<file path="config.mk">
export PLATFORM = asap7
export DESIGN_NAME = pc_sequencer
export DESIGN_NICKNAME = d
export VERILOG_FILES = /design/src/rtl/pc_sequencer.sv
export SDC_FILE = /design/constraint.sdc
export NUM_CORES = 1
export LEC_CHECK = 0
export ABC_AREA = 1
export BUFFER_PORTS_ARGS = -buffer_cell BUFx4_ASAP7_75t_R
export CAP_MARGIN = 0
export CORE_ASPECT_RATIO = 0.75
export CORE_MARGIN = 0.5
export CORE_UTILIZATION = 30
export CORNER = BC
export CTS_BUF_LIST = BUFx8_ASAP7_75t_R
export DETAILED_ROUTE_END_ITERATION = 8
export PLACE_DENSITY = 0.63
export SLEW_MARGIN = 10
export SYNTH_ARGS = -nofsm -noshare
export SYNTH_HDL_FRONTEND = slang
export SYNTH_SLANG_ARGS = --single-unit
</file>
<file path="constraint.sdc">
# times in ps, capacitances in fF
create_clock -name clk -period 430 [get_ports clk]
set_input_delay 43 -clock clk [delete_from_list [all_inputs] [get_ports clk]]
set_output_delay 43 -clock clk [all_outputs]
set_load 0.5 [all_outputs]
</file>
<file path="src/rtl/pc_sequencer.sv">
// Program-counter sequencer: BOOT/RUN/HALT control with prioritised redirects,
// trap vectoring, misaligned-target detection and registered flush pulses.
module pc_sequencer #(
   parameter logic [31:0] RESET_VEC = 32'h0000_0000,
   parameter logic [31:0] TRAP_VEC  = 32'h0000_0080
) (
   input  logic        clk,
   input  logic        rst,
   input  logic        stall,
   input  logic        branch_taken,
   input  logic [31:0] branch_target,
   input  logic        jump,
   input  logic [31:0] jump_target,
   input  logic        trap,
   input  logic        halt,
   input  logic        resume,
   output logic [31:0] pc,
   output logic [31:0] pc_plus4,
   output logic        fetch_valid,
   output logic        flush,
   output logic [31:0] epc,
   output logic        misaligned
);

   typedef enum logic [1:0] {
      S_BOOT = 2'd0,
      S_RUN  = 2'd1,
      S_HALT = 2'd2
   } state_t;

   state_t      state_q, state_d;
   logic [31:0] pc_q, pc_d;
   logic [31:0] epc_q, epc_d;
   logic        flush_q, flush_d;
   logic        mis_q, mis_d;

   logic        redirect;
   logic [31:0] redir_target;
   logic [31:0] pc_inc;

   assign pc_inc       = pc_q + 32'd4;
   // jump outranks branch, so its target wins when both are requested
   assign redirect     = jump | branch_taken;
   assign redir_target = jump ? jump_target : branch_target;

   always_comb begin
      state_d = state_q;
      pc_d    = pc_q;
      epc_d   = epc_q;
      flush_d = 1'b0;
      mis_d   = 1'b0;
      unique case (state_q)
         S_BOOT: begin
            state_d = S_RUN;
         end
         S_RUN: begin
            if (trap) begin
               epc_d   = pc_q;
               pc_d    = TRAP_VEC;
               flush_d = 1'b1;
            end else if (!stall) begin
               if (redirect) begin
                  flush_d = 1'b1;
                  if (redir_target[1:0] != 2'b00) begin
                     epc_d = pc_q;
                     pc_d  = TRAP_VEC;
                     mis_d = 1'b1;
                  end else begin
                     pc_d = redir_target;
                  end
               end else if (halt) begin
                  pc_d    = pc_inc;
                  state_d = S_HALT;
               end else begin
                  pc_d = pc_inc;
               end
            end
         end
         S_HALT: begin
            if (trap) begin
               epc_d   = pc_q;
               pc_d    = TRAP_VEC;
               flush_d = 1'b1;
               state_d = S_RUN;
            end else if (resume) begin
               state_d = S_RUN;
            end
         end
         default: begin
            state_d = S_BOOT;
         end
      endcase
   end

   always_ff @(posedge clk) begin
      if (rst) begin
         state_q <= S_BOOT;
         pc_q    <= RESET_VEC;
         epc_q   <= '0;
         flush_q <= 1'b0;
         mis_q   <= 1'b0;
      end else begin
         state_q <= state_d;
         pc_q    <= pc_d;
         epc_q   <= epc_d;
         flush_q <= flush_d;
         mis_q   <= mis_d;
      end
   end

   assign pc          = pc_q;
   assign pc_plus4    = pc_inc;
   assign fetch_valid = (state_q == S_RUN);
   assign flush       = flush_q;
   assign epc         = epc_q;
   assign misaligned  = mis_q;

endmodule

</file>
==> results of run 1 <==
-- worst max-delay path by stage --
stage	to	slack, ps	depth (start not counted)
floorplan	pc_plus4[19]	228	6
global route	pc_plus4[19]	141	7
global placement	pc[26]	172	7
finish	pc_plus4[19]	150	7
detailed placement	pc[23]	169	7
CTS	pc_plus4[19]	150	7
-- state kept, by name, indices dropped and copies added (netlist names) --
register    count
misaligned      1
epc            30
pc             30
flush           1
state_q         2
-- area by class of cell --
cell class | count | area share
flip-flops and latches | 64 | 0.2234
inverters | 78 | 0.04154
clock buffers | 10 | 0.02095
tie cells | 6 | 0.003142
multi-input cells | 345 | 0.4708
repair buffers | 166 | 0.2032
well taps | 92 | 0.03212
clock inverters | 6 | 0.004887
-- power by group through the flow --
stage	Clock, mW	Sequential [mW]	Combinational, mW
after global placement	0	0.254	0.114
after detailed placement	0	0.254	0.115
final	0.202	0.248	0.115
after global routing	0.212	0.248	0.120
after CTS	0.205	0.248	0.115
after floorplan	0	0.253	0.0714
-- worst max-delay path: stages, from the launching register on --
cell and delay (ps):
DFFHQNx1 52, NOR2x2 24, NAND2x2 23, NOR2x2 16
NAND2x2 22, NOR2x1 12, XOR2x2 27, BUFx4 18
-- placed cells by master, fill, tap and decap left out, types with 2 or more instances in the layout --
cell	instances
OR4x1	2
BUFx8	10
NAND2x1	44
OA21x2	31
OAI21x1	24
AND2x2	23
BUFx4	164
DFFHQNx1	64
NAND2x2	9
XOR2x2	20
OR3x1	2
INVx4	2
INVx1	74
AOI22x1	9
TIELOx1	6
AO22x1	39
AOI21x1	55
NOR3x1	4
NOR2x1	45
OAI22x1	3
AND3x1	4
AO21x1	4
NAND3x1	5
INVx2	8
NOR2x2	18
-- kinds of logic after synthesis --
group / count (synthesis)
buffers and inverters: 113
DFF: 64
other: 1
xor gates and xnor gates: 20
and+or+nand+nor: 158
AOI/OAI and AO/OA: 167
-- metal layers --
layer  track usage  part of all wire  up-vias  wire length [um]
M5         0.02155             0.035        0                57
M4         0.03143             0.087      102               143
M1               -                 -     1987                 -
M7               0                 0        -                 0
M3          0.1495              0.45      344               734
M6               0                 0        0                 0
M2          0.1967              0.43     2713               713
==> qor.txt, run 1 <==
number of global-route vias before repair: 4,884
crit path max fanout: 5
crit path setup slack, layout: 150.2 ps
post-CTS setup buffers: 0
post-place setup slack: 169.4 ps
Net count, final: 742
dpl cells: 751
DRC Markers: 0
post-synthesis sequential area ratio: 0.2891
Syn. warnings: 1
placed cell area: 81.37 um^2
clock-pin transition on the worst setup and hold timing paths: 12 ps
Setup-failing EPs final: 0
# port buffers: 164
Crit Reg-Reg Endpoint: epc[22]
Synth Register Bits: 64
clk sink count: 64
ANT cells: 0
Worst setup SP type: register
XOR/XNOR share of the synthesized area: 0.04970
TritonCTS clock tree: done
P&R area growth vs syn: 29.41%
crit path launch: pc[2]
max-cap check violation count: 0
dominant cells by area after synthesis: DFFHQNx1 (29%), AOI21x1 (9.9%), AO22x1 (7.9%)
r2r setup slk: 194 ps
Starting DRT DRC Count: 83
drt wl/cell: 2.149 um
fmax: 3574 MHz
Total Power: 564.4 uW
fin area: 83.53 um^2
fin crit share: 0.6507
RD Place Congestion: 0.5769
Main synth FF type: DFFHQNx1
I/O pins: 171
Final Util: 0.3992
Die Wd: 17.94 um
Reg2Reg Depth: 7
cell-internal power: 414.3 uW
clock root buffer: BUFx8
Die Area: 245.8 um^2
CP Capture Type: primary output
Synth area leader: DFFHQNx1
Core Rows: 46
hold path depth: 3
post-synthesis compound-gate area fraction: 0.3077
Power Density: 6757 nW/um^2
DRT Pass-1 Iters: 3
Hold WS: 27.00 ps
Final Non-Filler Cells: 767
Synth Instances: 523
largest net degree at the start of global routing: 36
Sw Share: 0.2658
Fill cells: 1,029
Multi-input gate area: 39.32 um^2
Max clock buf depth: 2
Initial Utilization: 0.3085
Synth top area share: 0.2891
min-delay worst type: primary input to register
share of post-route cells with drive strength above 1: 0.4296
worst skew pair latency: 41 ps
Period minus WS final: 279.8 ps
post-synthesis simple-gate area fraction: 0.2510
Combinational Power Share: 0.204
worst rel slew slack: 0.4506
maximum vdd ir drop: 0.002067 V
worst hold path startpoint: resume
final hold violation count: 0
RSZ-0062 raised after global routing: no
top cells by count, synth: INVx1 (74), DFFHQNx1 (64), AOI21x1 (55), NAND2x1 (45), NOR2x1 (45)
hold endpoint: state_q[1]
post-synthesis adder-cell area fraction: 0
Core ar.: 209.3 um^2
P_sw: 150.0 uW
post-DP HPWL: 1319 um
cts repair resizes: 0
register area: 18.66 um^2
largest family of logic cells by synthesized area: compound AO/OA/AOI/OAI gates
Synth Cell Area: 64.55 um^2
RR Startpoint: state_q[1]
Worst EP arrival: 237 ps
Synth cell types: 31
grt ovf: 0
Syn Area/Cell: 0.1234 um^2
outcome: finished, final reports clean
max-slew violations: 0
sequential power share: 0.439
Leak Pwr: 51.92 nW
Vias/cell: 6.709
via count: 5,146
setup tns final: 0 ps
drt total wl: 1648 um
Async SR Flop Fraction: 0
Setup Skew: 2.878 ps
top-count cell post-synth: INVx1
TritonCTS Buffers: 9
worst endpoint required time: 387 ps
chip height: 13.70 um
clock share of power: 0.358
first-pass GRT wire length: 2514 um
Hold-fix buffers, CTS: 0
Crit Path Class: register to primary output
All-Layer GR Usage: 0.08168
H-tree levels: 3
remaining antenna violation count after routing: 0
Worst-Margin Slew: 175.8 ps
No activity file was read; power rests on OpenSTA's default activity.
==> run 2, diff against run 1 <==
--- a/config.mk
+++ b/config.mk
@@ -5,7 +5,7 @@
 export SDC_FILE = /design/constraint.sdc
 export NUM_CORES = 1
 export LEC_CHECK = 0
-export ABC_AREA = 1
+export ABC_AREA = 0
 export BUFFER_PORTS_ARGS = -buffer_cell BUFx4_ASAP7_75t_R
 export CAP_MARGIN = 0
 export CORE_ASPECT_RATIO = 0.75
@@ -14,7 +14,7 @@
 export CORNER = BC
 export CTS_BUF_LIST = BUFx8_ASAP7_75t_R
 export DETAILED_ROUTE_END_ITERATION = 8
-export PLACE_DENSITY = 0.63
+export PLACE_DENSITY = 0.65
 export SLEW_MARGIN = 10
 export SYNTH_ARGS = -nofsm -noshare
 export SYNTH_HDL_FRONTEND = slang
==> constraint.sdc (replaced) <==
# times in ps, capacitances in fF
create_clock -name clk -period 280 [get_ports clk]
set_input_delay 28 -clock clk [delete_from_list [all_inputs] [get_ports clk]]
set_output_delay 28 -clock clk [all_outputs]
set_load 0.5 [all_outputs]
==> run 2 against run 1 <==
Compared with the run above:
- sequential power up 52%
- area after synthesis down 17%
- routed wire length decreased by 8.6%
- highest routed layer unchanged
- largest cell class unchanged
- critical path type unchanged
- critical path depth down 1
- final area fell by 11%
==> qor.txt, run 2 <==
worst rel slew slack: 0.5597
post-synthesis sequential area ratio: 0.3498
cell-internal power: 649.8 uW
Period minus WS final: 275.5 ps
Leak Pwr: 51.36 nW
Worst EP arrival: 248 ps
Syn. warnings: 1
Max clock buf depth: 2
number of global-route vias before repair: 4,732
top cells by count, synth: INVx1 (74), DFFHQNx1 (64), AO22x1 (36), OA211x2 (34), BUFx2 (32)
worst endpoint required time: 252 ps
Die Wd: 16.40 um
Worst-Margin Slew: 140.9 ps
drt total wl: 1506 um
commonest non-fill, non-tap cells in the layout: BUFx4 (160), INVx1 (76), DFFHQNx1 (63)
fmax: 3630 MHz
Hold WS: 2.626 ps
DRT Pass-1 Iters: 4
min-delay worst type: primary input to register
Vias/cell: 7.064
Initial Utilization: 0.3068
Synth cell types: 30
H-tree levels: 3
via count: 4,874
Combinational Power Share: 0.191
chip height: 12.55 um
clk sink count: 64
outcome: finished, final reports clean
DRC Markers: 0
largest net degree at the start of global routing: 36
Starting DRT DRC Count: 76
Hold-fix buffers, CTS: 0
post-DP HPWL: 1123 um
Core Rows: 42
All-Layer GR Usage: 0.08920
first-pass GRT wire length: 2323 um
post-place setup slack: 26.33 ps
Critical Path Max Stage Delay: 41 ps
top-count cell post-synth: INVx1
Core ar.: 173.9 um^2
clock share of power: 0.368
crit path max fanout: 7
remaining antenna violation count after routing: 0
max-cap check violation count: 0
RD Place Congestion: 0.5481
Synth Register Bits: 64
placed cell area: 71.21 um^2
fin area: 74.58 um^2
final hold violation count: 0
grt ovf: 0
sequential power share: 0.441
most frequent CP cell: OR3x2
dpl cells: 663
P_sw: 207.6 uW
Power Density: 11,500 nW/um^2
Sw Share: 0.2421
TritonCTS clock tree: done
CP cell instances: OR5x1 -> OR3x2 -> OR3x2 -> NOR2x1 -> XNOR2x2 -> BUFx4
most common cell after layout, fill and taps aside: BUFx4
drt wl/cell: 2.183 um
Synth Instances: 433
RSZ-0062 raised after global routing: yes
share of post-route cells with drive strength above 1: 0.4835
Crit Path Class: register to primary output
Net count, final: 673
ANT cells: 0
P&R area growth vs syn: 39.79%
Setup-failing EPs final: 0
Crit-path slowest cell: OR5x1
Final Non-Filler Cells: 690
fin crit share: 0.9839
setup tns final: 0 ps
Synth Cell Area: 53.35 um^2
worst skew pair latency: 41 ps
I/O pins: 171
Die Area: 205.8 um^2
Main synth FF type: DFFHQNx1
CP Capture Type: primary output
TritonCTS Buffers: 9
clock root buffer: BUFx8
# port buffers: 164
Setup Skew: 2.324 ps
Syn Area/Cell: 0.1232 um^2
Async SR Flop Fraction: 0
max-slew violations: 0
dominant cells by area after synthesis: DFFHQNx1 (35%), AO22x1 (8.9%), OA211x2 (7.4%)
Synth area leader: DFFHQNx1
maximum vdd ir drop: 0.003321 V
Worst setup SP type: register
Synth top area share: 0.3498
clock-pin transition on the worst setup and hold timing paths: 11 ps
crit path setup slack, layout: 4.501 ps
==> run 2: cell count changes after synthesis, sizes merged, moves of 19 or more <==
cell and delta:
AOI21 -54, NOR2 -51, OA211 +33, OA21 -26
AO21 +22, NAND2 -22, AO32 +21, OAI21 -20
XNOR2 +19, XOR2 -19
==> run 2: routing by layer <==
| metal | part of all wire | vias to the layer above | track usage | wire (um) |
|---|---|---|---|---|
| M1 | - | 1854 | - | - |
| M2 | 0.42 | 2532 | 0.2156 | 625 |
| M3 | 0.44 | 375 | 0.1602 | 660 |
| M4 | 0.10 | 113 | 0.03460 | 157 |
| M5 | 0.041 | 0 | 0.02792 | 62 |
| M6 | 0 | 0 | 0 | 0 |
| M7 | 0 | - | 0 | 0 |
==> run 2: cell type report <==
| class | count | area [um^2] |
|---|---|---|
| tap | 84 | 2.449 |
| sequential | 64 | 18.68 |
| inverter | 74 | 3.237 |
| clock buffer | 11 | 1.925 |
| multi-input combinational | 261 | 29.06 |
| timing repair buffer | 185 | 18.69 |
| clock inverter | 5 | 0.2770 |
| tie | 6 | 0.2624 |
| fill | 865 | 99.33 |
==> run 2: what timing repair did <==
action | in CTS | in global routing
gates resized for setup | 3 | 6
endpoints found under the setup margin | 13 | 7
pin swaps | 2 | 10
setup buffers | 5 | 6
==> run 2: power groups by stage <==
stage / sequential (mW) / combinational, mW / clock, mW
after detailed placement: 0.388 / 0.163 / 0
final: 0.378 / 0.164 / 0.315
after global routing: 0.379 / 0.172 / 0.331
after floorplan: 0.387 / 0.0902 / 0
after global placement: 0.388 / 0.163 / 0
after CTS: 0.378 / 0.164 / 0.320
==> run 2: metrics by stage <==
| stage | util | power, mW |
|---|---|---|
| after detailed placement | 0.4095 | 0.5518 |
| after global placement | 0.4095 | 0.5509 |
| after global routing | 0.4288 | 0.8823 |
| after floorplan | - | 0.4776 |
| final | 0.4288 | 0.8574 |
| after CTS | 0.4249 | 0.8629 |
==> run 2: kinds of logic after synthesis <==
kind of cell    share of synthesized area
other cells                     0.0008199
xor+xnor                          0.06040
flops                              0.3498
compound gates                     0.2998
buf+inv                            0.1071
simple gates                       0.1820
==> run 2: final timing paths <==
kind / start / endpoint / depth (start not counted) / slack, ps
setup reg to reg: pc[6] / pc[18] / 6 / 58
setup / recovery: pc[6] / pc_plus4[31] / 6 / 5
hold / removal: rst / state_q[1] / 2 / 3
hold reg to reg: epc[26] / epc[26] / 2 / 57
==> run 2: critical path: cells and delay by family (launching register included) <==
kind                      cells  cell delay [ps]
DFF                           1               38
and+or+nand+nor               4              123
buffers and inverters         1               18
xor gates and xnor gates      1               26
==> run 3, diff against run 2 <==
--- a/config.mk
+++ b/config.mk
@@ -6,15 +6,15 @@
 export NUM_CORES = 1
 export LEC_CHECK = 0
 export ABC_AREA = 0
-export BUFFER_PORTS_ARGS = -buffer_cell BUFx4_ASAP7_75t_R
+export BUFFER_PORTS_ARGS = -buffer_cell BUFx2_ASAP7_75t_R
 export CAP_MARGIN = 0
 export CORE_ASPECT_RATIO = 0.75
 export CORE_MARGIN = 0.5
-export CORE_UTILIZATION = 30
+export CORE_UTILIZATION = 51
 export CORNER = BC
 export CTS_BUF_LIST = BUFx8_ASAP7_75t_R
 export DETAILED_ROUTE_END_ITERATION = 8
-export PLACE_DENSITY = 0.65
+export PLACE_DENSITY = 0.93
 export SLEW_MARGIN = 10
 export SYNTH_ARGS = -nofsm -noshare
 export SYNTH_HDL_FRONTEND = slang
==> run 3 against run 2 <==
Compared with the run above:
- sequential power about the same
- critical path depth unchanged
- sequential share of layout area up 2.2 points
- sequential cell count unchanged
- non-clock buffer count down 7
- fmax about the same
- clock power up 2%
- critical endpoint is now pc_plus4[26]
==> qor.txt, run 3 (same netlist as run 2, synthesis figures left out) <==
outcome: finished, final reports clean
Worst setup endpoint: pc_plus4[26]
Crit Path Class: register to primary output
commonest non-fill, non-tap cells in the layout: BUFx2 (165), INVx1 (74), DFFHQNx1 (63)
CP cell instances: OR2x2 -> OR5x1 -> OR3x2 -> NOR3x1 -> XNOR2x2 -> BUFx2
Max clock buf depth: 2
hold path depth: 3
clock root buffer: BUFx8
Power Density: 12,260 nW/um^2
ANT cells: 0
Starting DRT DRC Count: 125
remaining antenna violation count after routing: 0
Die Wd: 12.81 um
fmax: 3631 MHz
Setup-failing EPs final: 0
Critical Path Max Stage Delay: 45 ps
worst skew pair latency: 40 ps
max-cap check violation count: 0
min-delay worst type: primary input to register
# port buffers: 164
worst endpoint required time: 252 ps
Initial Utilization: 0.5269
chip height: 9.857 um
H-tree levels: 3
Worst setup SP type: register
Core Rows: 32
Crit-path slowest cell: DFFHQNx1
number of global-route vias before repair: 4,602
Total Power: 839.3 uW
I/O pins: 171
Hold WS: 12.60 ps
maximum vdd ir drop: 0.004727 V
setup tns final: 0 ps
first-pass GRT wire length: 2054 um
Crit Reg-Reg Endpoint: pc[18]
P&R area growth vs syn: 28.34%
most common cell after layout, fill and taps aside: BUFx2
RR Startpoint: pc[10]
via count: 4,938
grt ovf: 0
DRT Pass-1 Iters: 4
RSZ-0062 raised after global routing: no
largest net degree at the start of global routing: 34
All-Layer GR Usage: 0.1267
clock-pin transition on the worst setup and hold timing paths: 12 ps
final hold violation count: 0
crit path launch: pc[10]
worst rel slew slack: 0.5354
RD Place Congestion: 0.5691
max-slew violations: 0
Net count, final: 666
Reg2Reg Depth: 6
Vias/cell: 7.448
Leak Pwr: 44.12 nW
Worst-Margin Slew: 148.7 ps
share of post-route cells with drive strength above 1: 0.4808
fin crit share: 0.9837
Period minus WS final: 275.4 ps
DRC Markers: 0
r2r setup slk: 59 ps
clk sink count: 64
Worst EP arrival: 247 ps
TritonCTS Buffers: 9
Die Area: 126.3 um^2
CP Capture Type: primary output
Setup Skew: 2.221 ps
TritonCTS clock tree: done
drt wl/cell: 2.014 um
crit path max fanout: 6
Core ar.: 101.2 um^2
post-DP HPWL: 990.8 um
drt total wl: 1335 um
[run 3: cell count changes in the layout (fill, tap and decap cells not counted), moves of 2 or more]
cell    before  now
BUFx3       20   13
BUFx4      160    0
INVx1       76   74
BUFx2        0  165
BUFx4f       4    0
INVx4        0    2
[run 3: power breakdown]
part / switching (mW) / internal (mW)
registers: 0.0119 / 0.367
logic: 0.0619 / 0.0765
clock network: 0.138 / 0.185
total: 0.211 / 0.628
[run 3: metrics by stage]
stage	util	area (um^2)	setup WS (ps)	cells
after floorplan	-	53.57	44.85	438
after global placement	0.6489	65.70	35.90	642
after detailed placement	0.6489	65.70	32.71	642
after CTS	0.6734	68.18	0.7078	660
after global routing	0.6763	68.47	0.6205	663
final	0.6763	68.47	4.563	663
[run 3: final cells by class]
type | instances | area, um^2
Clock buffer | 11 | 1.925
Sequential cell | 64 | 18.68
Tap cell | 64 | 1.866
Fill cell | 515 | 32.78
Clock inverter | 5 | 0.3645
Inverter | 74 | 3.237
Timing Repair Buffer | 178 | 13.17
Multi-Input combinational cell | 261 | 28.97
Tie cell | 6 | 0.2624
[run 3: worst min path at each step]
stage | startpoint | end | slack [ps]
floorplan | rst | state_q[1] | 24
global placement | rst | state_q[1] | 43
detailed placement | rst | state_q[1] | 43
CTS | rst | state_q[1] | 12
global route | rst | state_q[1] | 12
finish | rst | state_q[1] | 13
[run 3: routing by layer]
metal,global-route usage,vias to the layer above,routed length (um)
M7,0,-,0
M6,0,0,0
M5,0.04027,0,62
M4,0.05186,109,197
M3,0.2308,450,586
M2,0.2998,2538,487
M1,-,1841,-
[run 3: worst max-delay path: cells and delay by family (launching register included)]
kind	cells	cell delay [ps]
simple gates	4	120
flops	1	45
xor+xnor	1	28
buf+inv	1	13
[run 3: timing repair]
item / in CTS / in global routing
resized for setup: 2 / 2
pin swaps: 1 / 1
setup buffers: 1 / 3
hold buffers: 1 / 0
endpoints found under the setup margin: 7 / 4
endpoints found under the hold margin: 1 / 0
